`config.mk`:
```
export PLATFORM = asap7
export DESIGN_NAME = spi_slave_sync_flat
export DESIGN_NICKNAME = d
export VERILOG_FILES = /design/src/rtl/spi_slave_sync_pkg.sv /design/src/rtl/spi_slave_sync_if.sv /design/src/rtl/spi_slave_sync_sync_edge.sv /design/src/rtl/spi_slave_sync.sv /design/src/flat_wrapper.sv
export SDC_FILE = /design/constraint.sdc
export NUM_CORES = 1
export LEC_CHECK = 0
export BUFFER_PORTS_ARGS = -buffer_cell BUFx4_ASAP7_75t_R
export CAP_MARGIN = 25
export CELL_PAD_IN_SITES_DETAIL_PLACEMENT = 0
export CELL_PAD_IN_SITES_GLOBAL_PLACEMENT = 1
export CORE_MARGIN = 1
export CORE_UTILIZATION = 40
export CORNER = TC
export CTS_CLUSTER_SIZE = 24
export DETAILED_ROUTE_END_ITERATION = 12
export PLACE_DENSITY = 0.9
export SLEW_MARGIN = 20
export SYNTH_ARGS = -nofsm -noshare
export SYNTH_HDL_FRONTEND = slang
export SYNTH_SLANG_ARGS = --single-unit
```
`constraint.sdc`:
```
# times in ps, capacitances in fF
create_clock -name clk -period 253 [get_ports clk]
set_input_delay 50.6 -clock clk [delete_from_list [all_inputs] [get_ports clk]]
set_output_delay 50.6 -clock clk [all_outputs]
set_load 5 [all_outputs]
```
`src/rtl/spi_slave_sync_pkg.sv`:
```
// Shared definitions for the system-clock-domain SPI slave.
//  - default frame width and synchroniser depth
//  - SPI mode constants (CPOL/CPHA) so master and slave agree on edges
//  - FSM state encodings, kept as plain 2-bit constants so they line up
//    with the legacy encodings used elsewhere (IDLE=0, SHIFT=1)
package spi_slave_sync_pkg;

  localparam int SPI_M    = 16;  // frame / word width in bits
  localparam int SPI_SYNC = 2;   // synchroniser depth, minimum 2

  localparam bit SPI_CPOL = 1'b0;  // SCLK idles low
  localparam bit SPI_CPHA = 1'b0;  // sample on leading edge, shift on trailing

  localparam logic [1:0] ST_IDLE  = 2'd0;
  localparam logic [1:0] ST_SHIFT = 2'd1;

endpackage

```
`src/rtl/spi_slave_sync_if.sv`:
```
// SPI link plus user-side word interface of spi_slave_sync.
//  SPI link : sclk, load, mosi (master -> slave), miso (slave -> master)
//  user side: di (word to send), di_ack, do_data (received word), do_vld,
//             frm_err
//  Handshake: there is no back-pressure. di must be valid whenever a frame
//  may start; di_ack is a 1-clk pulse meaning "di was captured, present the
//  next word". do_vld is a 1-clk pulse meaning "do_data was just updated";
//  the user must consume do_data before the next good frame ends. frm_err is
//  a 1-clk pulse for a frame whose bit count was not M.
//  ("do" is a language keyword, hence do_data.)
//  Modports: slave = the SPI slave itself, master = whatever drives it.
interface spi_slave_sync_if
  import spi_slave_sync_pkg::*;
#(
  parameter int M = SPI_M
) ();
  logic         sclk;
  logic         load;
  logic         mosi;
  logic         miso;
  logic [M-1:0] di;
  logic         di_ack;
  logic [M-1:0] do_data;
  logic         do_vld;
  logic         frm_err;

  modport slave (
    input  sclk, load, mosi, di,
    output miso, di_ack, do_data, do_vld, frm_err
  );

  modport master (
    output sclk, load, mosi, di,
    input  miso, di_ack, do_data, do_vld, frm_err
  );
endinterface

```
`src/rtl/spi_slave_sync_sync_edge.sv`:
```
// spi_sync_edge: brings one asynchronous pin into the clk domain through a
// SYNC-deep flop chain, then one more flop for edge detection.
//  clk, clr_n : system clock, async active-low reset
//  d          : asynchronous input pin
//  rise, fall : 1-clk pulses, asserted in the cycle after the synchronised
//               level changes (combinational from registers)
module spi_sync_edge #(
  parameter int SYNC = 2
) (
  input  logic clk,
  input  logic clr_n,
  input  logic d,
  output logic rise,
  output logic fall
);

  logic [SYNC-1:0] chain;
  logic            prev;

  always_ff @(posedge clk or negedge clr_n) begin
    if (!clr_n) begin
      chain <= '0;
      prev  <= 1'b0;
    end else begin
      chain <= {chain[SYNC-2:0], d};
      prev  <= chain[SYNC-1];
    end
  end

  assign rise = chain[SYNC-1] & ~prev;
  assign fall = ~chain[SYNC-1] & prev;

endmodule

```
`src/rtl/spi_slave_sync.sv`:
```
// spi_slave_sync: SPI slave that oversamples SCLK/LOAD/MOSI on clk.
// Receives and transmits one M-bit word per frame, MSB first.
//  clk, clr_n : system clock (>= 4x SCLK), async active-low reset
//  bus        : spi_slave_sync_if slave modport (SPI link + user words)
//  busy       : high while the FSM is in SHIFT
//  sr_stx     : tx shift register (debug)
//  sr_srx     : rx shift register (debug)
//  state      : FSM state (debug), ST_IDLE / ST_SHIFT
module spi_slave_sync
  import spi_slave_sync_pkg::*;
#(
  parameter int M    = SPI_M,
  parameter int SYNC = SPI_SYNC
) (
  input  logic                clk,
  input  logic                clr_n,
  spi_slave_sync_if.slave     bus,
  output logic                busy,
  output logic [M-1:0]        sr_stx,
  output logic [M-1:0]        sr_srx,
  output logic [1:0]          state
);

  // Counter saturates at M+1 so that over-clocked frames never wrap back
  // to M and get mistaken for good ones.
  localparam int              CW      = $clog2(M + 2);
  localparam logic [CW-1:0]   CNT_M   = CW'(M);
  localparam logic [CW-1:0]   CNT_MAX = CW'(M + 1);

  logic          sclk_rise, sclk_fall;
  logic          load_rise, load_fall;
  logic [SYNC-1:0] mosi_chain;
  logic          mosi_s;
  logic          sample_ev, shift_ev;
  logic [CW-1:0] bit_cnt;

  spi_sync_edge #(.SYNC(SYNC)) u_sclk_sync (
    .clk   (clk),
    .clr_n (clr_n),
    .d     (bus.sclk),
    .rise  (sclk_rise),
    .fall  (sclk_fall)
  );

  spi_sync_edge #(.SYNC(SYNC)) u_load_sync (
    .clk   (clk),
    .clr_n (clr_n),
    .d     (bus.load),
    .rise  (load_rise),
    .fall  (load_fall)
  );

  // mosi gets the same SYNC-deep delay as the sclk chain, so mosi_s is the
  // pin value at the moment the sclk edge was seen (the edge flop adds one
  // more cycle, but the edge event and mosi_s line up in the same cycle).
  always_ff @(posedge clk or negedge clr_n) begin
    if (!clr_n) begin
      mosi_chain <= '0;
    end else begin
      mosi_chain <= {mosi_chain[SYNC-2:0], bus.mosi};
    end
  end
  assign mosi_s = mosi_chain[SYNC-1];

  // Modes 0 and 3 both sample on the rising SCLK edge and shift on falling.
  assign sample_ev = (SPI_CPOL ^ SPI_CPHA) ? sclk_fall : sclk_rise;
  assign shift_ev  = (SPI_CPOL ^ SPI_CPHA) ? sclk_rise : sclk_fall;

  always_ff @(posedge clk or negedge clr_n) begin
    if (!clr_n) begin
      state       <= ST_IDLE;
      bit_cnt     <= '0;
      sr_stx      <= '0;
      sr_srx      <= '0;
      bus.miso    <= 1'b0;
      bus.do_data <= '0;
      bus.do_vld  <= 1'b0;
      bus.di_ack  <= 1'b0;
      bus.frm_err <= 1'b0;
    end else begin
      bus.do_vld  <= 1'b0;
      bus.di_ack  <= 1'b0;
      bus.frm_err <= 1'b0;
      case (state)
        ST_IDLE: begin
          // SCLK activity while idle is ignored; miso keeps its last bit.
          if (load_fall) begin
            state      <= ST_SHIFT;
            sr_stx     <= bus.di;
            bus.miso   <= bus.di[M-1];
            bit_cnt    <= '0;
            bus.di_ack <= 1'b1;
          end
        end
        ST_SHIFT: begin
          // load edge has priority: a concurrent sclk edge is dropped.
          if (load_rise) begin
            if (bit_cnt == CNT_M) begin
              bus.do_data <= sr_srx;
              bus.do_vld  <= 1'b1;
            end else begin
              bus.frm_err <= 1'b1;
            end
            state <= ST_IDLE;
          end else if (sample_ev) begin
            sr_srx <= {sr_srx[M-2:0], mosi_s};
            if (bit_cnt != CNT_MAX) begin
              bit_cnt <= bit_cnt + 1'b1;
            end
          end else if (shift_ev && (bit_cnt != '0) && (bit_cnt < CNT_M)) begin
            // Once all M bits have gone out, miso simply holds.
            sr_stx   <= {sr_stx[M-2:0], 1'b0};
            bus.miso <= sr_stx[M-2];
          end
        end
        default: state <= ST_IDLE;
      endcase
    end
  end

  assign busy = (state == ST_SHIFT);

endmodule

```
`src/flat_wrapper.sv`:
```
// flat-port wrapper written by rule: the top's interface ports become plain ports
module spi_slave_sync_flat import spi_slave_sync_pkg::*;
#(
  parameter int M    = SPI_M,
  parameter int SYNC = SPI_SYNC
)
  (clk, clr_n, busy, sr_stx, sr_srx, state, bus_sclk, bus_load, bus_mosi, bus_di, bus_miso, bus_di_ack, bus_do_data, bus_do_vld, bus_frm_err);
  spi_slave_sync_if #(.M(M)) bus_i ();
  input  logic clk;
  input  logic clr_n;
  output logic busy;
  output logic [M-1:0] sr_stx;
  output logic [M-1:0] sr_srx;
  output logic [1:0] state;
  input wire logic [$bits(bus_i.sclk)-1:0] bus_sclk;
  input wire logic [$bits(bus_i.load)-1:0] bus_load;
  input wire logic [$bits(bus_i.mosi)-1:0] bus_mosi;
  input wire logic [$bits(bus_i.di)-1:0] bus_di;
  output wire logic [$bits(bus_i.miso)-1:0] bus_miso;
  output wire logic [$bits(bus_i.di_ack)-1:0] bus_di_ack;
  output wire logic [$bits(bus_i.do_data)-1:0] bus_do_data;
  output wire logic [$bits(bus_i.do_vld)-1:0] bus_do_vld;
  output wire logic [$bits(bus_i.frm_err)-1:0] bus_frm_err;
  assign bus_i.sclk = bus_sclk;
  assign bus_i.load = bus_load;
  assign bus_i.mosi = bus_mosi;
  assign bus_i.di = bus_di;
  assign bus_miso = bus_i.miso;
  assign bus_di_ack = bus_i.di_ack;
  assign bus_do_data = bus_i.do_data;
  assign bus_do_vld = bus_i.do_vld;
  assign bus_frm_err = bus_i.frm_err;
  spi_slave_sync #(.M(M), .SYNC(SYNC)) u_core (.clk(clk), .clr_n(clr_n), .bus(bus_i), .busy(busy), .sr_stx(sr_stx), .sr_srx(sr_srx), .state(state));
endmodule
```
* Word level (Yosys, flattened, before mapping)
Index checks and enable logic that the tools add are counted.
** Cells by class
- Muxes and demuxes :: 26
- Equal/unequal tests :: 10
- $lt $le $gt $ge :: 1
- Reduce and logical (&&, ||, !) cells :: 10
- $add $sub $neg :: 1
- Bitwise operators :: 9
** Operator list (count)
- 16-bit two-way mux :: 4
- 16-bit one-hot mux with 2 select lines :: 1
- 5-bit two-way mux :: 4
- 1-bit two-way mux :: 12
- 2-bit by 1-bit inequality test with 1-bit output (second input constant) :: 5
- 5-bit one-hot mux with 2 select lines :: 1
- 5-bit AND reduction :: 2
- 3-bit AND reduction :: 2
- 5-bit by 1-bit adder with 5-bit output (second input constant) :: 1
- 5-bit equality test (second input constant) :: 1
- 5-bit less-than comparator (second input constant) :: 1
- 5-bit inequality test (second input constant) :: 1
- 1-bit inverter :: 5
- 5-bit nonzero test :: 1
- 1-bit AND :: 4
- 2-bit two-way mux :: 2
- 2-bit inequality test (second input constant) :: 2
- 2-bit one-hot mux with 2 select lines :: 1
- 2-bit by 1-bit equality test with 1-bit output (second input constant) :: 1
- 1-bit logical AND :: 2
- 2-bit logical NOT :: 1
- 1-bit one-hot mux with 2 select lines :: 1
- 2-bit AND reduction :: 1
- 2-bit nonzero test :: 1
** Word-level totals
- Input bits :: 21
- Output and inout bits :: 55
- Register bits :: 67
- Word-level logic and storage cells :: 71

* Longest topological paths before layout
Gate-level depths: netlist of the first run.
- Depth in word-level cells :: 8
- Depth in mapped cells :: 6
- Depth with buffers taken out :: 5

* Hierarchy
Synthesis of the first run repeated with hierarchy kept, for this count alone.
** Second synthesis, totals
- Cell total of the unflattened synthesis :: 329
- Area, all modules :: 47.910 µm²
** Modules (own cells, without submodules)
- spi_slave_sync :: sequential area each 22.366 µm², instances 1, cells each 313, area each 44.819 µm²
- spi_sync_edge :: sequential area each 1.137 µm², instances 2, cells each 8, area each 1.545 µm²

* Worst setup path after synthesis of the first run
Ideal clock, no wire load.
- Kind :: register to output
- From :: reg u_core.state[0]
- To :: out state[0]
- Data required time :: 202.4 ps
- Stages on the path, launching flop included :: 5
- Arrival :: 216.2 ps
- Path buffers :: 3
- Path slack :: -13.8 ps
- Cell sequence :: DFFASRHQNx1 INVx1 BUFx2 BUFx2 BUFx2
** RTL lines
- from (decl) :: line spi_slave_sync.sv:21 : output logic [1:0] state
- from (signal assigned) :: line spi_slave_sync.sv:71 : state <= ST_IDLE;
- from (signal assigned) :: line spi_slave_sync.sv:88 : state <= ST_SHIFT;
- from (signal assigned) :: line spi_slave_sync.sv:104 : state <= ST_IDLE;
- to (decl) :: line flat_wrapper.sv:14 : output logic [1:0] state;
No word-level cell between the ends.

* Worst setup path after layout of the first run
- From :: reg u_core.state[0]
- To :: out busy
** On the way
- Cells in the longest elaborated chain, start to end :: 1
** RTL lines
- 2-bit by 1-bit equality test with 1-bit output :: line spi_slave_sync.sv:121 : assign busy = (state == ST_SHIFT);
- to (decl) :: line flat_wrapper.sv:11 : output logic busy;
No other way between the ends.

==> implementation parameters, run 1 <==
Parameter                              Value

Final layout
  Fraction of layout cells with a size suffix above 1    39.8%
  Number of standard cells in the final layout excluding fillers    about 550
  Antenna diode count    0
  Number of nets in the final layout    491
  Post-route design area    61.0 µm²
  Post-synthesis to final-layout area growth    33.0%

Power and ir drop
  Power Density    17200 nW/µm²
  Reported net switching power    0.407 mW
  Largest vdd supply drop    roughly 7.5 mV
  Share of total power in sequential cells    between 30% and 40%
  Final Total Pwr    1.05 mW
  Sw Ratio    38.8%
  Internal    0.642 mW
  Proportion of power drawn by the clock network    roughly a fifth
  Static Leakage    around 47 nW
  Comb power frac    between 40% and 50%

Setup path
  Worst endpoint required time    around 200 ps
  Peak fanout along the critical path    3
  Crit start category    flop
  CP Class    reg -> out
  Critical path, cell by cell    INVx2 > BUFx12f > BUFx4
  Data arrival at the endpoint of the critical path    around 200 ps
  Crit-path max cell delay    between 60 and 70 ps
  Cell with the largest stage delay on the worst path    DFFASRHQNx1_ASAP7_75t_R
  Capturing element type of the critical path    output pin

Synthesis
  Synth cell types    33
  Number of synthesized register bits    between 60 and 70
  Yosys warning total    1
  Top-area cell type share of the netlist area    a little over half
  Share of flip-flops with an asynchronous set or reset after synthesis    100%
  Mapped Avg Cell Area    between 0.1 and 0.15 µm²
  Dominant cell type by area after synthesis    DFFASRHQNx1_ASAP7_75t_R
  Number of instances in the synthesized netlist    between 300 and 400
  Cells taking the most area after synthesis    DFFASRHQNx1_ASAP7_75t_R 54%, OA21x2_ASAP7_75t_R 10%, AO21x1_ASAP7_75t_R 5.9%, INVx1_ASAP7_75t_R 5.9%, NAND2x1_ASAP7_75t_R 4.2%
  Post-synthesis cell area    between 40 and 50 µm²
  Most numerous cell in the Yosys netlist    DFFASRHQNx1_ASAP7_75t_R
  Sequential area share after synthesis    53.7%
  List of most frequent post-synthesis cells    65 x DFFASRHQNx1_ASAP7_75t_R, 62 x INVx1_ASAP7_75t_R, 47 x OA21x2_ASAP7_75t_R
  Ys flop type    DFFASRHQNx1_ASAP7_75t_R

Route
  Number of iterations in the first detailed-routing pass    3
  Vias per Instance    about 6
  Post-route DRC violation count    0
  Routed wire length    between 800 and 900 µm
  Initial DRC Count    95
  Post-route ant nets    0
  DR WL/cell    ~1.6 µm
  Vias    between 3000 and 4000

STA
  Final count of negative-setup-slack endpoints    0
  Setup clock skew after layout    ~3.5 ps
  Relative max-transition margin    between 50% and 60%
  Number of hold-slack violations in the final timing report    0
  Maximum clock frequency    about 4 GHz
  Final setup TNS    0 ps
  Final Critical Period    approximately 250 ps
  Final worst-path cycle share    99.0%
  Transition time at the pin with the least slew margin    between 150 and 200 ps
  Number of max-slew violations in the final report    0
  RSZ-0062 raised after global routing    yes

Global routing
  Largest net degree at the start of global routing    66
  Global-route wire length before repair    roughly 1400 µm
  Sum of overflow across all layers after global routing    0
  Vias in the first global route    between 3000 and 4000
  All-Layer GR Usage    approximately 7%

Clock network
  Clock latency on the worst-skew pair    around 62 ps
  TritonCTS Sinks    65
  Number of buffers on the longest clock path    2
  Clock-pin transition on the worst setup and hold timing paths    approximately 23 ps
  CTS tree    built
  H-tree depth reported by CTS    3
  Clock buffer count from CTS    9
  Clock root buffer master    BUFx4_ASAP7_75t_R

Run
  Maxcap violations    0

Min path
  Path type of the worst min-delay path    in -> reg

Place
  RePlAce Congestion    approximately 0.52
  Number of port buffers    74
  Number of instances in the placed design    between 500 and 600
  Area after detailed placement    around 58 µm²
  HPWL after detailed placement    between 600 and 700 µm

Floorplan
  Number of core rows    39
  Die span in x    between 10 and 15 µm
  Ports placed on the boundary    between 70 and 80
  Overall die area    between 150 and 200 µm²
  Die height    between 10 and 15 µm
  Core Area    around 110 µm²
  Starting density of the core    between 40% and 50%

Outcome
  Outcome    finished clean
[cell families (layout without fill, tap and decap cells)]
group / count (synthesis) / count (layout) / synth area share [%]
compound gates: 103 / 103 / 23.1
simple gates: 58 / 58 / 12.3
other cells: 2 / 66 / 0.191
flops: 65 / 65 / 53.7
fa+ha+maj: 1 / 1 / 0.286
buf+inv: 85 / 182 / 10.4
[worst paths after layout]
check / to / cells past startpoint / slack [ps] / startpoint
max: busy / 3 / 3 / u_core.state[0]
min: u_core.u_sclk_sync.chain[0] / 2 / 12 / bus_sclk
max reg2reg: u_core.sr_stx[7] / 6 / 9 / u_core.state[0]
min reg2reg: u_core.u_load_sync.chain[1] / 1 / 47 / u_core.u_load_sync.chain[0]
max in group asynchronous: u_core.u_sclk_sync.chain[0] / 1 / 199 / clr_n
min in group asynchronous: u_core.bus.do_data[4] / 1 / 15 / clr_n
[metrics by stage]
stage	util (%)	setup WS (ps)	hold slack (ps)
floorplan	-	2.56	29.4
global placement	52.0	13.2	47.4
detailed placement	52.0	13.5	47.8
CTS	54.5	1.11	9.84
global route	54.5	-4.48	7.46
finish	54.5	2.57	12.0
[flip-flops by register name, summed over array words and instances (netlist names)]
| register | cells |
|---|---|
| u_core.bit_cnt | 5 |
| u_core.bus.di_ack | 1 |
| u_core.bus.do_data | 16 |
| u_core.bus.do_vld | 1 |
| u_core.bus.frm_err | 1 |
| u_core.bus.miso | 1 |
| u_core.mosi_chain | 2 |
| u_core.sr_srx | 16 |
| u_core.sr_stx | 15 |
| u_core.state | 1 |
| u_core.u_load_sync.chain | 2 |
| u_core.u_load_sync.prev | 1 |
| u_core.u_sclk_sync.chain | 2 |
| u_core.u_sclk_sync.prev | 1 |
[critical path: cells and delay by family, from the launching register on]
| family | cells | cell delay, ps |
|---|---|---|
| buf+inv | 3 | 69 |
| flops | 1 | 68 |
[what timing repair did]
| item | 4_1_cts | 5_1_grt |
|---|---|---|
| endpoints found under the hold margin | 3 | 0 |
| setup endpoints to repair | 2 | 2 |
| cloned | 1 | 0 |
| hold buffers | 3 | 0 |
| resized for setup | 2 | 0 |
| setup buffers | 6 | 0 |
[cells in the final DEF, fill, tap and decap left out, types with 4 or more instances in the layout]
master                   Yosys  routed
INVx2_ASAP7_75t_R            3       4
INVx1_ASAP7_75t_R           62      61
AND3x1_ASAP7_75t_R           5       5
NOR2x1_ASAP7_75t_R           4       4
OAI21x1_ASAP7_75t_R         16      16
BUFx4_ASAP7_75t_R            0      84
NAND2x1_ASAP7_75t_R         22      22
AND2x2_ASAP7_75t_R          14      14
TIEHIx1_ASAP7_75t_R          1      65
OA21x2_ASAP7_75t_R          47      47
BUFx3_ASAP7_75t_R            4      20
DFFASRHQNx1_ASAP7_75t_R     65      65
AO21x1_ASAP7_75t_R          31      31
[area by class of cell]
cell class | count | area [µm²]
sequential | 65 | 24.6
timing repair buffer | 101 | 10.2
multi-input combinational | 162 | 16.4
clock inverter | 5 | 0.437
fill | 600 | 51.0
tap | 78 | 2.27
clock buffer | 11 | 1.33
inverter | 65 | 2.90
tie | 66 | 2.89
[power by group through the flow]
| stage | sequential (mW) | combinational (mW) | clock, mW |
|---|---|---|---|
| after global placement | 0.378 | 0.445 | 0 |
| final | 0.372 | 0.453 | 0.225 |
| after global routing | 0.376 | 0.472 | 0.239 |
| after detailed placement | 0.380 | 0.447 | 0 |
| after CTS | 0.372 | 0.456 | 0.227 |
| after floorplan | 0.378 | 0.309 | 0 |
[metal layers]
metal	wire length (µm)	track usage [%]	up-vias
M1	-	-	1248
M2	316	15.0	1794
M3	438	13.6	202
M4	82	2.17	50
M5	36	2.98	0
M6	0	0	0
M7	0	0	-
Note: power is estimated with default switching activity, not from simulation.
==> run 2, diff against run 1 <==
==> constraint.sdc (replaced) <==
# times in ps, capacitances in fF
create_clock -name clk -period 253 [get_ports clk]
set_input_delay 75.9 -clock clk [delete_from_list [all_inputs] [get_ports clk]]
set_output_delay 75.9 -clock clk [all_outputs]
set_load 5 [all_outputs]
==> implementation parameters, run 2 (synthesized netlist as in run 1, its figures left out) <==
Parameter                              Value

Clock network
  Number of buffers on the longest clock path    2
  CTS tree    built
  Clock-pin transition on the worst setup and hold timing paths    between 20 and 25 ps
  H-tree depth reported by CTS    3
  Clock root buffer master    BUFx4_ASAP7_75t_R
  Clock latency on the worst-skew pair    just over 60 ps
  Clock buffer count from CTS    9
  TritonCTS Sinks    65

Final layout
  Number of standard cells in the final layout excluding fillers    approximately 600
  Post-synthesis to final-layout area growth    44.8%
  Leading cell type in the layout, fill and taps excluded    BUFx3_ASAP7_75t_R
  Number of nets in the final layout    about 540
  Final Core Density    between 50% and 60%
  Antenna diode count    0
  Most used cells in the layout excluding fill and tap cells    73 x BUFx3_ASAP7_75t_R, 65 x DFFASRHQNx1_ASAP7_75t_R, 65 x TIEHIx1_ASAP7_75t_R, 49 x BUFx4_ASAP7_75t_R, 47 x OA21x2_ASAP7_75t_R
  Largest regs    u_core.bus.do_data: 16 flops, u_core.sr_srx: 16 flops, u_core.sr_stx: 15 flops
  Fraction of layout cells with a size suffix above 1    49.0%

Place
  Number of instances in the placed design    527
  Worst slack, placed    around 5.9 ps
  Number of port buffers    74
  HPWL after detailed placement    ~630 µm
  RePlAce Congestion    ~0.5

Route
  Vias per Instance    5.73
  Vias    between 3000 and 4000
  M4 routed WL    approximately 77 µm
  DR WL/cell    1.50 µm
  Top layer reached by signal wires    M5
  Post-route DRC violation count    0
  M3 WL    around 480 µm
  Initial DRC Count    69
  M2 layer wirelength in the final routing    about 330 µm
  Post-route ant nets    0
  Number of iterations in the first detailed-routing pass    3
  Routed wire length    between 900 and 1000 µm

Floorplan
  Core Area    approximately 110 µm²
  Die height    about 13 µm
  Starting density of the core    40.9%
  Number of core rows    39
  Ports placed on the boundary    76
  Die span in x    12.7 µm
  Overall die area    between 150 and 200 µm²

STA
  Setup clock skew after layout    roughly 4.3 ps
  Final worst-path cycle share    about 100%
  Transition time at the pin with the least slew margin    between 150 and 200 ps
  Maximum clock frequency    around 4.0 GHz
  Final Critical Period    253 ps
  RSZ-0062 raised after global routing    yes
  Final count of negative-setup-slack endpoints    0
  Number of max-slew violations in the final report    0
  Number of hold-slack violations in the final timing report    0
  Worst path setup slack after routing    a little over 0.2 ps
  Relative max-transition margin    slightly above 50%
  Tightest hold margin    roughly 21 ps

Power and ir drop
  Final Total Pwr    approximately 1.2 mW
  Power Density    approximately 18000 nW/µm²
  Largest vdd supply drop    between 7 and 8 mV
  Static Leakage    between 50 and 60 nW

Setup path
  Worst endpoint required time    ~180 ps
  Crit start category    flop
  Peak fanout along the critical path    2
  Data arrival at the endpoint of the critical path    177 ps
  Setup slack of the worst register-to-register path    between 5 and 6 ps
  Capturing element type of the critical path    output pin
  CP Class    reg -> out

Global routing
  All-Layer GR Usage    ~6.9%
  Global-route wire length before repair    between 1000 and 1500 µm
  Vias in the first global route    3331
  Largest net degree at the start of global routing    between 60 and 70
  Sum of overflow across all layers after global routing    0

Outcome
  Outcome    finished clean

Min path
  Path type of the worst min-delay path    in -> reg

Run
  Maxcap violations    0
[run 2: area by class of cell]
cell class              count  area, µm²
well taps                  78       2.27
clock buffers              10       1.09
flip-flops and latches     65       24.6
clock inverters             6      0.510
multi-input cells         162       16.4
repair buffers            152       15.5
fillers                   570       45.6
inverters                  65       3.18
tie cells                  66       2.89
[run 2: power breakdown]
group          internal [mW]  switching, mW  leakage (nW)
sequential             0.326         0.0431          11.1
clock                 0.0885          0.119          1.90
combinational          0.339          0.293          41.8
total                  0.753          0.455          54.8
[run 2: worst max-delay path, cell delays in order (launching register included)]
cell                     delay (ps)
DFFASRHQNx1_ASAP7_75t_R          73
INVx2_ASAP7_75t_R                19
BUFx6f_ASAP7_75t_R               22
[run 2: metrics by stage]
stage               area (µm²)  TNS [ps]
floorplan                 48.8         0
global placement          58.2         0
detailed placement        58.2         0
CTS                       64.1     -15.9
global route              66.4     -17.3
finish                    66.4         0
[run 2: path summary, 6_finish.rpt]
kind,startpoint,to,depth (start not counted)
setup reg to reg,u_core.u_sclk_sync.chain[1],u_core.sr_srx[4],5
hold / removal,bus_sclk,u_core.u_sclk_sync.chain[0],1
min in group asynchronous,clr_n,u_core.bus.do_data[3],1
hold reg to reg,u_core.u_sclk_sync.chain[0],u_core.u_sclk_sync.chain[1],1
max in group asynchronous,clr_n,u_core.u_sclk_sync.chain[0],1
setup / recovery,u_core.bus.miso,sr_stx[15],2
[run 2: what timing repair did]
item | in CTS | in global routing
pin swaps | 0 | 0
setup buffers | 44 | 18
setup endpoints to repair | 35 | 49
endpoints found under the hold margin | 0 | 0
resized for setup | 25 | 45
cloned | 0 | 0
hold buffers | 0 | 0
[run 2: per-layer routing]
| metal | track usage, % | up-vias |
|---|---|---|
| M1 | - | 1350 |
| M4 | 2.76 | 46 |
| M7 | 0 | - |
| M6 | 0 | 0 |
| M2 | 14.6 | 1897 |
| M5 | 1.92 | 0 |
| M3 | 14.5 | 170 |
==> run 3, diff against run 2 <==
Settings changed: CORE_UTILIZATION 40 to 47, PLACE_DENSITY 0.9 to not set, PLACE_DENSITY_LB_ADDON set to 0.1.
Clock period 253 ps to 315 ps, I/O delays scaled along.
==> implementation parameters, run 3 (synthesized netlist as in run 1, its figures left out) <==
Parameter                              Value

Route
  Vias    3235
  Post-route DRC violation count    0
  Number of iterations in the first detailed-routing pass    3
  Post-route ant nets    0
  Routed wire length    between 800 and 900 µm
  Vias per Instance    around 6.1
  DR WL/cell    approximately 1.6 µm
  Initial DRC Count    76

STA
  Number of max-slew violations in the final report    0
  Tightest hold margin    just over 30 ps
  Transition time at the pin with the least slew margin    between 150 and 200 ps
  Setup clock skew after layout    6.73 ps
  Final Critical Period    between 200 and 300 ps
  Final worst-path cycle share    between 90 and 100%
  Final setup TNS    0 ps
  Number of hold-slack violations in the final timing report    0
  Final count of negative-setup-slack endpoints    0
  RSZ-0062 raised after global routing    no
  Relative max-transition margin    49.0%
  Maximum clock frequency    between 3 and 4 GHz

Clock network
  Clock-pin transition on the worst setup and hold timing paths    approximately 36 ps
  Hold bufs inserted after CTS    0
  CTS tree    built
  Clock buffer count from CTS    9
  Number of buffers on the longest clock path    2
  H-tree depth reported by CTS    3
  Clock latency on the worst-skew pair    around 65 ps
  Clock root buffer master    BUFx2_ASAP7_75t_R
  TritonCTS Sinks    65

Global routing
  All-Layer GR Usage    between 7 and 8%
  Global-route wire length before repair    roughly 1400 µm
  GR Util M3    around 15%
  Fraction of M2 tracks used by global routing    between 10% and 20%
  Largest net degree at the start of global routing    66
  Sum of overflow across all layers after global routing    0
  M4 track demand over resource in global routing    3.11%
  Layer with the highest usage after global routing    M2
  Vias in the first global route    roughly 3000

Power and ir drop
  Power Density    between 10000 and 15000 nW/µm²
  Final Total Pwr    0.798 mW
  Largest vdd supply drop    3.58 mV
  Static Leakage    43.9 nW

Floorplan
  Overall die area    ~140 µm²
  Die span in x    11.9 µm
  Starting density of the core    between 40% and 50%
  Core Area    around 96 µm²
  Die height    between 10 and 15 µm
  Number of core rows    36
  Ports placed on the boundary    76

Final layout
  Number of nets in the final layout    ~470
  Most used cells in the layout excluding fill and tap cells    74 x BUFx4_ASAP7_75t_R, 65 x DFFASRHQNx1_ASAP7_75t_R, 65 x TIEHIx1_ASAP7_75t_R, 61 x INVx1_ASAP7_75t_R, 47 x OA21x2_ASAP7_75t_R
  Antenna diode count    0
  Area taken by flip-flops and latches    between 20 and 25 µm²
  Final-layout fill cell count    about 530
  Leading cell type in the layout, fill and taps excluded    BUFx4_ASAP7_75t_R
  Fraction of layout cells with a size suffix above 1    between 30% and 40%
  Post-synthesis to final-layout area growth    28.2%
  Area taken by multi-input logic gates    ~16 µm²
  Largest regs    u_core.bus.do_data: 16 flops, u_core.sr_srx: 16 flops, u_core.sr_stx: 15 flops

Setup path
  Peak fanout along the critical path    6
  CP Class    reg -> out
  Worst endpoint required time    221 ps
  Capturing element type of the critical path    output pin
  Cells on worst reg2reg path    5
  Crit start category    flop
  Data arrival at the endpoint of the critical path    around 200 ps

Run
  Maxcap violations    0

Place
  RePlAce Congestion    approximately 0.54
  Number of port buffers    between 70 and 80
  HPWL after detailed placement    about 600 µm

Min path
  Path type of the worst min-delay path    in -> reg
  Hold path cells    1

Outcome
  Outcome    finished clean
==> run 3: layer usage <==
layer / routed length (µm) / part of all wire [%] / vias to the layer above
M1: - / - / 1214
M2: 305 / 36 / 1761
M3: 403 / 48 / 204
M4: 92 / 11 / 56
M5: 44 / 5.2 / 0
M6: 0 / 0 / 0
M7: 0 / 0 / -
==> run 3: stage by stage <==
step           setup WS (ps)  instance area [µm²]  util [%]  std cells
6_report                20.3                 58.8      61.6        530
5_1_grt                 7.94                 58.8      61.6        530
4_1_cts                 4.17                 58.5      61.3        527
3_5_place_dp            42.1                 57.2      59.8        511
2_1_floorplan           4.29                 48.7         -        378
3_3_place_gp            46.6                 57.2      59.8        511
==> run 3: worst max-delay path, cell delays in order, from the launching register on <==
cell and delay [ps]:
DFFASRHQNx1_ASAP7_75t_R 81, INVx3_ASAP7_75t_R 21, BUFx4_ASAP7_75t_R 34
==> run 3: worst paths after layout <==
check | slack (ps) | startpoint | endpoint
worst min-delay path | 31 | bus_load | u_core.u_load_sync.chain[0]
worst min register to register | 40 | u_core.u_sclk_sync.chain[0] | u_core.u_sclk_sync.chain[1]
max in group asynchronous | 217 | clr_n | u_core.bus.miso
worst max-delay path | 20 | u_core.state[0] | busy
worst max register to register | 36 | u_core.state[0] | u_core.sr_srx[5]
min in group asynchronous | 49 | clr_n | u_core.bus.do_data[10]
==> run 3: final cells by class <==
type	instances	area share (%)
sequential	65	41.9
multi-input combinational	162	27.8
timing repair buffer	84	14.5
inverter	65	4.96
tie	66	4.91
tap	72	3.57
clock buffer	10	1.46
clock inverter	6	0.843
==> run 3: power by group <==
| group | total [mW] | internal (mW) | switching (mW) |
|---|---|---|---|
| registers | 0.301 | 0.260 | 0.0409 |
| logic | 0.349 | 0.160 | 0.189 |
| clock network | 0.147 | 0.0505 | 0.0965 |
| total | 0.798 | 0.471 | 0.326 |
==> run 3: timing repair <==
item,in CTS,in global routing
endpoints found under the setup margin,2,2
setup buffers,0,3
gates cloned,0,0
endpoints found under the hold margin,0,0
gates resized for setup,1,1
